## config.mk

```make
export PLATFORM = asap7
export DESIGN_NAME = spike_rate_decoder
export DESIGN_NICKNAME = d
export VERILOG_FILES = /design/src/rtl/snn_pkg.sv /design/src/rtl/sat_counter.sv /design/src/rtl/spike_rate_decoder.sv
export SDC_FILE = /design/constraint.sdc
export NUM_CORES = 1
export LEC_CHECK = 0
export CORE_ASPECT_RATIO = 1.4
export CORE_MARGIN = 1
export CORE_UTILIZATION = 50
export CORNER = TC
export DETAILED_ROUTE_END_ITERATION = 8
export DONT_BUFFER_PORTS = 1
export PLACE_DENSITY_LB_ADDON = 0.1
export RECOVER_POWER = 50
export SETUP_SLACK_MARGIN = 15.0
export SLEW_MARGIN = 5
export SYNTH_ARGS = -nofsm -noshare
export SYNTH_HDL_FRONTEND = slang
export SYNTH_SLANG_ARGS = --single-unit
```

## constraint.sdc

```tcl
# times in ps, capacitances in fF
create_clock -name clk -period 620 [get_ports clk]
set_input_delay 62 -clock clk [delete_from_list [all_inputs] [get_ports clk]]
set_output_delay 62 -clock clk [all_outputs]
set_load 2 [all_outputs]
```

## src/rtl/snn_pkg.sv

```systemverilog
// -----------------------------------------------------------------------------
// snn_pkg
// Shared definitions for the spiking-network readout blocks.
//   state_e    : controller state encoding of the spike-rate decoder
//   DEF_CNT_W  : default per-channel spike counter width
//   DEF_WIN_W  : default window length / window counter width
//   CNT_MAX    : saturation value of a default-width spike counter
// -----------------------------------------------------------------------------
package snn_pkg;

  localparam int DEF_CNT_W = 8;
  localparam int DEF_WIN_W = 8;

  localparam logic [DEF_CNT_W-1:0] CNT_MAX = '1;

  // COLLECT : counting spikes inside the current window
  // SCAN    : sequential argmax over the channel counters
  // HOLD    : result presented, waiting for the consumer
  typedef enum logic [1:0] {
    COLLECT = 2'd0,
    SCAN    = 2'd1,
    HOLD    = 2'd2
  } state_e;

endpackage

```

## src/rtl/sat_counter.sv

```systemverilog
// -----------------------------------------------------------------------------
// sat_counter
// Increment-by-one counter that sticks at its all-ones value.
// Ports:
//   clk    in  system clock, rising edge
//   reset  in  synchronous active-high reset, clears the count
//   clr_i  in  synchronous clear (priority over inc_i)
//   inc_i  in  add one this cycle unless already saturated
//   cnt_o  out current count
// -----------------------------------------------------------------------------
module sat_counter #(
  parameter int CNT_W = 8
) (
  input  logic             clk,
  input  logic             reset,
  input  logic             clr_i,
  input  logic             inc_i,
  output logic [CNT_W-1:0] cnt_o
);

  logic [CNT_W-1:0] cnt_q;
  logic [CNT_W-1:0] cnt_d;

  always_comb begin
    // NOTE: the default assignment first gives cnt_d a value on every path,
    // so no latch is inferred when neither clear nor increment is active.
    cnt_d = cnt_q;
    if (clr_i) begin
      cnt_d = '0;
    end else if (inc_i && (cnt_q != '1)) begin
      cnt_d = cnt_q + CNT_W'(1);
    end
  end

  // NOTE: these counters are explicitly reset because the argmax scan reads
  // every one of them; an unreset count would leak X into the result.
  always_ff @(posedge clk) begin
    // NOTE: non-blocking assignment so every flop samples pre-edge values.
    if (reset) begin
      cnt_q <= '0;
    end else begin
      cnt_q <= cnt_d;
    end
  end

  assign cnt_o = cnt_q;

endmodule

```

## src/rtl/spike_rate_decoder.sv

```systemverilog
// -----------------------------------------------------------------------------
// spike_rate_decoder
// Counts spikes per channel over a programmable window, then runs a
// one-channel-per-cycle argmax and offers the winning class on a
// valid/ready interface.
// Ports:
//   clk          in   system clock, rising edge
//   reset        in   synchronous active-high reset
//   en           in   time-step enable (spikes counted, window advanced)
//   spike_in     in   one spike bit per channel
//   window_len   in   time steps per window, 0 behaves as 1
//   out_ready    in   consumer accepts the result
//   out_valid    out  result available
//   class_idx    out  winning channel index (lowest index on ties)
//   class_count  out  spike count of the winning channel
//   no_spike     out  every channel count was zero
//   missed       out  registered flag: spikes arrived outside COLLECT
//   busy         out  high in SCAN and HOLD
// -----------------------------------------------------------------------------
module spike_rate_decoder
  import snn_pkg::*;
#(
  parameter int N_CH  = 4,
  parameter int CNT_W = DEF_CNT_W,
  parameter int WIN_W = DEF_WIN_W,
  parameter int IDX_W = $clog2(N_CH)
) (
  input  logic             clk,
  input  logic             reset,
  input  logic             en,
  input  logic [N_CH-1:0]  spike_in,
  input  logic [WIN_W-1:0] window_len,
  input  logic             out_ready,
  output logic             out_valid,
  output logic [IDX_W-1:0] class_idx,
  output logic [CNT_W-1:0] class_count,
  output logic             no_spike,
  output logic             missed,
  output logic             busy
);

  state_e           state_q,       state_d;
  logic [WIN_W-1:0] win_cnt_q,     win_cnt_d;
  logic [WIN_W-1:0] len_q,         len_d;
  logic [IDX_W-1:0] scan_idx_q,    scan_idx_d;
  logic [IDX_W-1:0] best_idx_q,    best_idx_d;
  logic [CNT_W-1:0] best_cnt_q,    best_cnt_d;
  logic [IDX_W-1:0] class_idx_q,   class_idx_d;
  logic [CNT_W-1:0] class_count_q, class_count_d;
  logic             out_valid_q,   out_valid_d;
  logic             no_spike_q,    no_spike_d;
  logic             missed_q,      missed_d;

  logic [CNT_W-1:0] cnt [N_CH];
  logic [N_CH-1:0]  cnt_inc;
  logic             collect_step;
  logic             handshake;
  logic [WIN_W-1:0] len_in;
  logic [WIN_W-1:0] cur_len;
  logic [CNT_W-1:0] cand_cnt;
  logic             take;

  assign collect_step = en && (state_q == COLLECT);
  assign handshake    = (state_q == HOLD) && out_valid_q && out_ready;
  assign cnt_inc      = collect_step ? spike_in : '0;

  for (genvar g = 0; g < N_CH; g++) begin : g_cnt
    sat_counter #(
      .CNT_W (CNT_W)
    ) u_cnt (
      .clk   (clk),
      .reset (reset),
      .clr_i (handshake),
      .inc_i (cnt_inc[g]),
      .cnt_o (cnt[g])
    );
  end

  // The first step of a window uses the live length input (so a length of 1
  // closes immediately); later steps use the value latched on that first step.
  assign len_in  = (window_len == '0) ? WIN_W'(1) : window_len;
  assign cur_len = (win_cnt_q == '0) ? len_in : len_q;

  // Index 0 unconditionally seeds the running best; strict '>' keeps the
  // lowest index on ties.
  assign cand_cnt = cnt[scan_idx_q];
  assign take     = (scan_idx_q == '0) || (cand_cnt > best_cnt_q);

  always_comb begin
    state_d       = state_q;
    win_cnt_d     = win_cnt_q;
    len_d         = len_q;
    scan_idx_d    = scan_idx_q;
    best_idx_d    = best_idx_q;
    best_cnt_d    = best_cnt_q;
    class_idx_d   = class_idx_q;
    class_count_d = class_count_q;
    out_valid_d   = out_valid_q;
    no_spike_d    = no_spike_q;
    missed_d      = en && (|spike_in) && (state_q != COLLECT);

    unique case (state_q)
      COLLECT: begin
        if (en) begin
          if (win_cnt_q == '0) begin
            len_d = len_in;
          end
          if (win_cnt_q == (cur_len - WIN_W'(1))) begin
            win_cnt_d  = '0;
            scan_idx_d = '0;
            state_d    = SCAN;
          end else begin
            win_cnt_d = win_cnt_q + WIN_W'(1);
          end
        end
      end

      SCAN: begin
        best_cnt_d = take ? cand_cnt   : best_cnt_q;
        best_idx_d = take ? scan_idx_q : best_idx_q;
        if (scan_idx_q == IDX_W'(N_CH - 1)) begin
          // Publish this cycle's comparison result directly.
          state_d       = HOLD;
          scan_idx_d    = '0;
          out_valid_d   = 1'b1;
          class_idx_d   = best_idx_d;
          class_count_d = best_cnt_d;
          no_spike_d    = (best_cnt_d == '0);
        end else begin
          scan_idx_d = scan_idx_q + IDX_W'(1);
        end
      end

      HOLD: begin
        if (handshake) begin
          out_valid_d = 1'b0;
          state_d     = COLLECT;
        end
      end

      default: begin
        state_d = COLLECT;
      end
    endcase
  end

  always_ff @(posedge clk) begin
    if (reset) begin
      state_q       <= COLLECT;
      win_cnt_q     <= '0;
      len_q         <= '0;
      scan_idx_q    <= '0;
      best_idx_q    <= '0;
      best_cnt_q    <= '0;
      class_idx_q   <= '0;
      class_count_q <= '0;
      out_valid_q   <= 1'b0;
      no_spike_q    <= 1'b0;
      missed_q      <= 1'b0;
    end else begin
      state_q       <= state_d;
      win_cnt_q     <= win_cnt_d;
      len_q         <= len_d;
      scan_idx_q    <= scan_idx_d;
      best_idx_q    <= best_idx_d;
      best_cnt_q    <= best_cnt_d;
      class_idx_q   <= class_idx_d;
      class_count_q <= class_count_d;
      out_valid_q   <= out_valid_d;
      no_spike_q    <= no_spike_d;
      missed_q      <= missed_d;
    end
  end

  assign out_valid   = out_valid_q;
  assign class_idx   = class_idx_q;
  assign class_count = class_count_q;
  assign no_spike    = no_spike_q;
  assign missed      = missed_q;
  assign busy        = (state_q != COLLECT);

endmodule

```

==> flow_summary.json, run 1 <==
{
  "setup_viol": 0,
  "placedInstanceArea_um2": 66.3,
  "clock-sinks": 75,
  "min_period_ps": 495,
  "grtUsagem2_pct": 17.7,
  "worstHoldStart": "reset",
  "min_to": "out_valid$_SDFFE_PP0P_",
  "slew_viol_final": 0,
  "wl_per_cell_um": 1.97,
  "crit_arrival_ps": 555,
  "dp_slack_ps": 149,
  "leakage_nw": 64.1,
  "power_mw": 0.311,
  "grt_busiest_layer": "M3",
  "vias_per_cell": 7.20,
  "tritoncts": "built",
  "initial_core_util_pct": 51.6,
  "cts_buffers": 9,
  "power_density_nw_per_um2": 4520,
  "critPathBufInv": 1,
  "slew_headroom_pct": 40.3,
  "cts_buffer_depth": 2,
  "hold_path_class": "input pin to flop",
  "final_cell_mix": "75 x DFFHQNx1, 53 x INVx1, 47 x NAND2x1",
  "p_clk_share_pct": 39.5,
  "critPathSlowestCell": "DFFHQNx1",
  "fin_crit_sh_pct": 79.9,
  "p_int_mw": 0.236,
  "grt_pass1_wl_mm": 1.98,
  "dieArea_um2": 182,
  "synth_cell_types": 41,
  "critPathMaxStageDelay_ps": 104,
  "hold_depth": 2,
  "r2r_slack_ps": 125,
  "portBuffers": 0,
  "avgSynthCellArea_um2": 0.125,
  "drt_iter0_markers": 95,
  "top_level_ports": 30,
  "setup_slack_ps": 125,
  "holdWs_ps": 4.32,
  "final_layout_size_suffix_gt1_share_pct": 27.4,
  "ant_nets": 0,
  "clkLatencyLatePin_ps": 64,
  "crit_path_start_kind": "flop",
  "utilization_pct": 54.1,
  "area_delta_synth_final_pct": 4.75,
  "fin_cells": 617,
  "switching_share_pct": 24.1,
  "first_global_vias": 4211,
  "irDropWorstVdd_mv": 1.76,
  "vias": 4443,
  "layout.nets": 530,
  "crit_family": "compound AO/OA/AOI/OAI gates",
  "postLayoutCellArea_um2": 68.7,
  "tightest_slew_ps": 191,
  "grt_max_degree": 39,
  "finalWirelength_mm": 1.22,
  "num_antenna_cells": 0,
  "rsz0062_at_grt": "no",
  "cts-root-buf": "BUFx4",
  "p_comb_share_pct": 12.4,
  "drcViolationCount": 0,
  "yosysSeqAreaShare_pct": 33.3,
  "dp_hpwl_um": 920,
  "worstReg2RegStart": "scan_idx_q[0]$_SDFFE_PP0P_",
  "dpl.cell_count": 599,
  "overflow": 0,
  "r2r_end": "class_count[4]$_SDFFE_PP0P_",
  "clkTransAtPathRegs_ps": 24,
  "core_um2": 127,
  "firstDrtPassIters": 4,
  "crit_chain": "INVx1 -> OA211x2 -> OR3x1 -> OA211x2 -> AO22x2 -> AO221x1 -> AO21x2 -> AO21x1 -> OA211x2",
  "fmax_mhz": 2020,
  "p_switching_mw": 0.0749,
  "grt.total_usage_pct": 8.34,
  "synthesis.nets": 539,
  "critPathKind": "flop to flop",
  "cp_common_cell": "OA211x2",
  "place_congestion": 0.554,
  "use_m3_pct": 18.3,
  "netlist_area_um2": 65.6,
  "die_h_um": 15.6,
  "p_seq_share_pct": 48.1,
  "cts-htree-levels": 3,
  "crit_fanout": 17,
  "yosysWarnings": 1,
  "status": "finished clean",
  "hold_viol": 0,
  "skew_ps": 4.35,
  "layout_commonest_cell": "DFFHQNx1",
  "worstPathRequired_ps": 679,
  "tns_ps": 0,
  "worstRegToRegCells": 9,
  "cts_resized": 0,
  "setup.worst_path.end_class": "flop",
  "synthCells": 523,
  "m4_usage_pct": 2.39,
  "fp-row-count": 49,
  "yosys_register_bits": 75,
  "die_w_um": 11.7,
  "drv_cap": 0
}
worst max-delay path by stage:
stage / startpoint / end / slack [ps] / cells past startpoint
final: scan_idx_q[0]$_SDFFE_PP0P_ / class_count[4]$_SDFFE_PP0P_ / 125 / 9
after global routing: scan_idx_q[0]$_SDFFE_PP0P_ / class_count[4]$_SDFFE_PP0P_ / 110 / 9
after CTS: scan_idx_q[0]$_SDFFE_PP0P_ / class_count[4]$_SDFFE_PP0P_ / 148 / 9
after detailed placement: scan_idx_q[0]$_SDFFE_PP0P_ / no_spike$_SDFFE_PP0P_ / 149 / 9
after global placement: scan_idx_q[0]$_SDFFE_PP0P_ / no_spike$_SDFFE_PP0P_ / 158 / 9
after floorplan: scan_idx_q[0]$_SDFFE_PP0P_ / no_spike$_SDFFE_PP0P_ / 225 / 11
synthesized netlist by cell type, drive strengths merged:
master | instances | area [µm²]
INV | 53 | 2.33
AOI21 | 12 | 1.40
OR4 | 7 | 0.714
AOI211 | 18 | 3.15
OR3 | 33 | 2.89
NOR2 | 21 | 1.90
OR2 | 15 | 1.31
OR5 | 1 | 0.117
AND5 | 1 | 0.117
OAI22 | 2 | 0.292
NAND3 | 2 | 0.321
AO221 | 2 | 0.292
XNOR2 | 15 | 2.41
NAND2 | 48 | 4.26
OA211 | 34 | 3.97
DFFHQN | 75 | 21.9
AOI221 | 3 | 0.612
OA33 | 1 | 0.146
AND2 | 33 | 2.89
XOR2 | 4 | 0.642
OA21 | 14 | 1.43
OAI21 | 16 | 1.87
BUF | 23 | 2.29
OA22 | 1 | 0.146
AO22 | 3 | 0.408
AO32 | 1 | 0.117
AND3 | 45 | 3.94
AO33 | 1 | 0.146
AO21 | 31 | 2.73
NOR3 | 2 | 0.321
AND4 | 6 | 0.627
cell families (layout without fill, tap and decap cells):
kind of cell | after synthesis | after routing | share of synthesized area [%]
simple gates | 214 | 214 | 29.5
xor+xnor | 19 | 19 | 4.64
flops | 75 | 75 | 33.3
buf+inv | 76 | 72 | 7.04
compound gates | 139 | 139 | 25.4
what timing repair did:
| item | CTS | global route |
|---|---|---|
| endpoints found under the setup margin | 0 | 0 |
| setup buffers | 0 | 0 |
| hold buffers | 2 | 0 |
| endpoints found under the hold margin | 19 | 0 |
final cells by class:
| type | count | area [µm²] |
|---|---|---|
| clock buffers | 15 | 2.26 |
| clock inverters | 1 | 0.0729 |
| fillers | 685 | 58.4 |
| inverters | 53 | 2.32 |
| multi-input cells | 372 | 39.1 |
| flip-flops and latches | 75 | 21.9 |
| well taps | 98 | 2.86 |
| repair buffers | 3 | 0.233 |
metal layers:
metal  share of wire [%]  routed length, µm
M2                    39                477
M4                   6.2                 76
M5                   2.0                 24
M7                     0                  0
M3                    53                640
M6                     0                  0
registers in the layout, summed over array words and instances (netlist names):
name / cells
missed: 1
win_cnt_q: 8
scan_idx_q: 2
out_valid: 1
best_idx_q: 2
class_idx: 2
class_count: 8
state_q: 2
best_cnt_q: 8
g_cnt.u_cnt.cnt_o: 32
len_q: 8
no_spike: 1
power groups by stage:
| stage | registers (mW) | logic, mW | clock network [mW] |
|---|---|---|---|
| after floorplan | 0.155 | 0.0363 | 0 |
| after global routing | 0.150 | 0.0406 | 0.128 |
| after CTS | 0.150 | 0.0386 | 0.124 |
| after detailed placement | 0.156 | 0.0374 | 0 |
| after global placement | 0.156 | 0.0371 | 0 |
| final | 0.149 | 0.0385 | 0.123 |
Note: power is estimated with default switching activity, not from simulation.
==> inputs of run 2 (changes only) <==
clock period = 400 ps   (was 620 ps; I/O delays follow)
==> run 2 against run 1 <==
The flow now finishes with violations (negative hold slack). Critical path depth is 2 higher. Highest routed layer unchanged. Clock-buffer cell count is the same. Worst hold slack lost 37 ps. Sequential cell count stayed put. Combinational power increased by 87%. Routed wire length rose by 9.9%. Critical endpoint is now best_cnt_q[4]$_SDFFE_PP0P_. Die area unchanged. Clock power up 51%. Worst setup slack worse by 120 ps. Clock skew rose by 0.12 ps. First-iteration DRC count up 29%. Design area up 11%. Largest power group unchanged.
==> flow_summary.json, run 2 (synthesis gave the netlist of run 1 again) <==
{
  "drt_iter0_markers": 123,
  "hold_viol": 18,
  "overflow": 0,
  "final_cell_mix": "75 x DFFHQNx1, 58 x BUFx3, 52 x INVx1",
  "grt.total_usage_pct": 8.70,
  "skew_ps": 4.48,
  "grt_max_degree": 29,
  "fmax_mhz": 2510,
  "layout_commonest_cell": "DFFHQNx1",
  "place_congestion": 0.526,
  "critPathKind": "flop to flop",
  "cts-root-buf": "BUFx4",
  "tightest_slew_ps": 190,
  "power_density_nw_per_um2": 6370,
  "initial_core_util_pct": 51.6,
  "clkTransAtPathRegs_ps": 25,
  "utilization_pct": 60.2,
  "drcViolationCount": 0,
  "clock-sinks": 75,
  "dp_slack_ps": -5.70,
  "dieArea_um2": 182,
  "grt_pass1_wl_mm": 2.06,
  "violations": "negative hold slack",
  "status": "finished, violations left",
  "wl_m4_um": 84,
  "setup_viol": 0,
  "r2r_end": "best_cnt_q[4]$_SDFFE_PP0P_",
  "slew_headroom_pct": 40.5,
  "portBuffers": 0,
  "wl_per_cell_um": 1.93,
  "crit_path_start_kind": "flop",
  "worstReg2RegStart": "scan_idx_q[1]$_SDFFE_PP0P_",
  "dp_hpwl_um": 993,
  "hold_path_class": "input pin to flop",
  "min_period_ps": 399,
  "vias": 4864,
  "clkLatencyLatePin_ps": 64,
  "worstHoldStart": "reset",
  "largest_register_ffs": 32,
  "vias_per_cell": 7.00,
  "slew_viol_final": 0,
  "topRoutingLayerUsed": "M5",
  "ant_nets": 0,
  "wl_m3_um": 729,
  "tritoncts": "built",
  "fp-row-count": 49,
  "worstRegToRegCells": 11,
  "m2Wirelength_um": 501,
  "r2r_slack_ps": 1,
  "cts_buffer_depth": 2,
  "firstDrtPassIters": 4,
  "die_w_um": 11.7,
  "setup.worst_path.end_class": "flop",
  "cts_buffers": 9,
  "cts-htree-levels": 3,
  "drv_cap": 0,
  "die_h_um": 15.6,
  "crit_arrival_ps": 457,
  "first_global_vias": 4435,
  "crit_fanout": 6,
  "top_level_ports": 30,
  "min_to": "best_idx_q[0]$_SDFFE_PP0P_",
  "fin_crit_sh_pct": 99.7,
  "area_delta_synth_final_pct": 16.7,
  "num_antenna_cells": 0,
  "finalWirelength_mm": 1.34,
  "setup.worst_path.start": "scan_idx_q[1]$_SDFFE_PP0P_",
  "final_layout_size_suffix_gt1_share_pct": 38.5,
  "irDropWorstVdd_mv": 2.45,
  "rsz0062_at_grt": "yes",
  "layout.nets": 608,
  "holdWs_ps": -32.2,
  "core_um2": 127,
  "hold_depth": 1,
  "setup_slack_ps": 1.35,
  "leakage_nw": 80.0,
  "worstPathRequired_ps": 459
}
==> run 2: changes by cell type in the layout (fill, tap and decap cells not counted), sizes merged <==
cell,delta
AO221,+1
BUF,+76
NAND3,+1
==> run 2: final cells by class <==
type	instances	area, µm²
fillers	685	50.6
clock inverters	1	0.0729
inverters	53	2.33
multi-input cells	374	40.2
clock buffers	15	2.16
repair buffers	79	7.12
flip-flops and latches	75	21.9
well taps	98	2.86
==> run 2: worst max path at each step <==
stage,end
detailed placement,class_count[0]$_SDFFE_PP0P_
finish,best_cnt_q[4]$_SDFFE_PP0P_
global route,class_count[4]$_SDFFE_PP0P_
floorplan,no_spike$_SDFFE_PP0P_
global placement,class_count[0]$_SDFFE_PP0P_
CTS,class_count[4]$_SDFFE_PP0P_
==> run 2: worst max-delay path, cell delays in order (launching register included) <==
cell,delay (ps)
DFFHQNx1,75
BUFx6f,31
NAND2x1,9
OA211x2,36
OR2x2,27
XNOR2x2,29
AND4x2,37
BUFx6f,23
AOI221x1,23
OR3x1,42
AO21x1,25
OA211x2,35
==> run 2: repair_timing <==
action	in CTS	in global routing
hold buffers	10	1
setup buffers	2	3
setup endpoints to repair	29	28
pin swaps	2	28
gates resized for setup	5	13
hold endpoints to repair	28	23
gates cloned	0	5
==> run 2: per-stage QoR <==
step	setup TNS [ps]	total power [mW]	instance area [µm²]	std cells
6_report	0	0.488	76.6	695
5_1_grt	-28.3	0.498	76.6	695
4_1_cts	0	0.486	75.2	686
3_5_place_dp	-40.8	0.305	71.7	658
3_3_place_gp	0	0.305	71.7	658
2_1_floorplan	0	0.297	65.7	523
==> run 2: report_power, final <==
group | internal, mW | leakage (nW) | switching (mW)
registers | 0.227 | 16.5 | 0.00396
clock network | 0.104 | 2.99 | 0.0811
logic | 0.0364 | 60.5 | 0.0355
total | 0.367 | 80.0 | 0.121
==> run 2: metal layers <==
| layer | track usage, % | vias up |
|---|---|---|
| M7 | 0 | - |
| M6 | 0 | 0 |
| M5 | 1.88 | 0 |
| M4 | 2.32 | 25 |
| M3 | 19.5 | 177 |
| M2 | 18.1 | 2695 |
| M1 | - | 1967 |
==> inputs of run 3 (changes only) <==
CORE_UTILIZATION = 30   (was 50)
==> run 3 against run 2 <==
The flow now finishes without violations. Sequential power hardly changed. Maximum frequency is 0.35% higher. Largest cell class unchanged. Worst hold slack improved by 37 ps. Highest routed layer unchanged. First-iteration DRC count decreased by 35%. Die area rose by 56%. Design area down 3.8%. Worst setup slack better by 1.4 ps. Critical path type unchanged. Final cell count down 0.14%. Register-to-register slack about the same.
==> flow_summary.json, run 3 (synthesis gave the netlist of run 1 again) <==
{
  "leakage_nw": 72.7,
  "irDropWorstVdd_mv": 1.25,
  "hold_viol": 0,
  "setup.worst_path.end_class": "flop",
  "vias_per_cell": 6.61,
  "worstHoldStart": "out_ready",
  "layout.nets": 578,
  "hold_path_class": "input pin to flop",
  "clock-sinks": 75,
  "cts-root-buf": "BUFx4",
  "power_mw": 0.440,
  "portBuffers": 0,
  "worstPathRequired_ps": 452,
  "power_density_nw_per_um2": 5960,
  "postLayoutCellArea_um2": 73.7,
  "crit_fanout": 35,
  "cts_buffers": 9,
  "fin_crit_sh_pct": 99.3,
  "vias": 4584,
  "tightest_slew_ps": 124,
  "setup_viol": 0,
  "num_antenna_cells": 0,
  "fmax_mhz": 2520,
  "first_global_vias": 4383,
  "status": "finished clean",
  "min_to": "out_valid$_SDFFE_PP0P_",
  "nFillCells": 1045,
  "worstRegToRegCells": 11,
  "firstDrtPassIters": 5,
  "final_cell_mix": "75 x DFFHQNx1, 52 x INVx1, 45 x NAND2x1, 45 x AND3x1, 36 x BUFx3",
  "grt_max_degree": 36,
  "place_congestion": 0.525,
  "critPathKind": "flop to flop",
  "area_delta_synth_final_pct": 12.3,
  "dp_hpwl_mm": 1.08,
  "utilization_pct": 34.3,
  "layout_commonest_cell": "DFFHQNx1",
  "top_level_ports": 30,
  "tritoncts": "built",
  "core_um2": 215,
  "rsz0062_at_grt": "yes",
  "drt_iter0_markers": 80,
  "die_w_um": 14.5,
  "initial_core_util_pct": 30.6,
  "min_period_ps": 397,
  "drv_cap": 0,
  "finalWirelength_mm": 1.41,
  "clkLatencyLatePin_ps": 65,
  "cts-htree-levels": 3,
  "r2r_end": "no_spike$_SDFFE_PP0P_",
  "r2r_slack_ps": 3,
  "hold_depth": 3,
  "crit_arrival_ps": 449,
  "grt_pass1_wl_mm": 2.21,
  "ant_nets": 0,
  "overflow": 0,
  "fp-row-count": 64,
  "die_h_um": 19.5,
  "dieArea_um2": 283,
  "placedInstanceArea_um2": 71.0,
  "clkTransAtPathRegs_ps": 25,
  "cts_buffer_depth": 2,
  "crit_path_start_kind": "flop",
  "wl_per_cell_um": 2.03,
  "slew_viol_final": 0,
  "grt.total_usage_pct": 6.21,
  "final_layout_size_suffix_gt1_share_pct": 34.6,
  "setup_slack_ps": 2.75,
  "holdWs_ps": 4.71,
  "skew_ps": 4.94,
  "drcViolationCount": 0,
  "dp_slack_ps": 1.26,
  "worstReg2RegStart": "scan_idx_q[1]$_SDFFE_PP0P_",
  "largest_register_ffs": 32,
  "slew_headroom_pct": 61.4
}
==> run 3: changes by cell type in the layout (fill, tap and decap cells not counted), sizes merged <==
cell | previous run | this run
AO221 | 3 | 2
BUF | 94 | 62
INV | 54 | 57
NAND3 | 3 | 2
==> run 3: critical path: stages (launching register included) <==
cell and delay, ps:
DFFHQNx1 55, BUFx10 34, NAND2x1 22, OA211x2 33, NOR2x1 19, XNOR2x2 32, AND4x2 37, BUFx3 26
AOI221x1 25, OR3x1 43, AOI221x1 17, AO33x2 32
==> run 3: final cells by class <==
cell class                      count  area (µm²)  area share, %
Clock inverter                      4       0.292          0.396
Clock buffer                       11        1.24           1.68
Multi-Input combinational cell    372        39.6           53.8
Timing Repair Buffer               51        4.59           6.23
Inverter                           53        2.33           3.17
Sequential cell                    75        21.9           29.7
Tap cell                          128        3.73           5.06
==> run 3: repair_timing <==
action	CTS	global route
gates resized for setup	5	4
hold endpoints to repair	28	0
hold buffers	5	0
setup endpoints to repair	27	28
setup buffers	0	5
pin swaps	1	9
==> run 3: routing by layer <==
layer / vias up / global-route usage (%) / wire [µm]
M3: 136 / 13.0 / 721
M6: 0 / 0 / 0
M5: 0 / 2.00 / 32
M7: - / 0 / 0
M1: 1901 / - / -
M4: 27 / 1.29 / 62
M2: 2520 / 13.7 / 593
==> run 3: worst max path at each step <==
stage	startpoint	endpoint	slack (ps)	depth (start not counted)
detailed placement	scan_idx_q[1]$_SDFFE_PP0P_	no_spike$_SDFFE_PP0P_	1	11
CTS	scan_idx_q[1]$_SDFFE_PP0P_	class_count[4]$_SDFFE_PP0P_	5	11
finish	scan_idx_q[1]$_SDFFE_PP0P_	no_spike$_SDFFE_PP0P_	3	11
floorplan	scan_idx_q[1]$_SDFFE_PP0P_	no_spike$_SDFFE_PP0P_	8	11
global placement	scan_idx_q[1]$_SDFFE_PP0P_	no_spike$_SDFFE_PP0P_	4	11
global route	scan_idx_q[1]$_SDFFE_PP0P_	no_spike$_SDFFE_PP0P_	-6	11
==> run 3: per-stage QoR <==
| stage | std cells | setup TNS (ps) |
|---|---|---|
| finish | 694 | 0 |
| global route | 694 | -19.2 |
| CTS | 689 | 0 |
| detailed placement | 669 | 0 |
| global placement | 669 | 0 |
| floorplan | 523 | 0 |
==> run 3: power breakdown <==
group / internal (mW) / switching, mW / total [mW]
Sequential: 0.227 / 0.00435 / 0.231
Clock: 0.0595 / 0.0804 / 0.140
Combinational: 0.0333 / 0.0354 / 0.0687
Total: 0.319 / 0.120 / 0.440
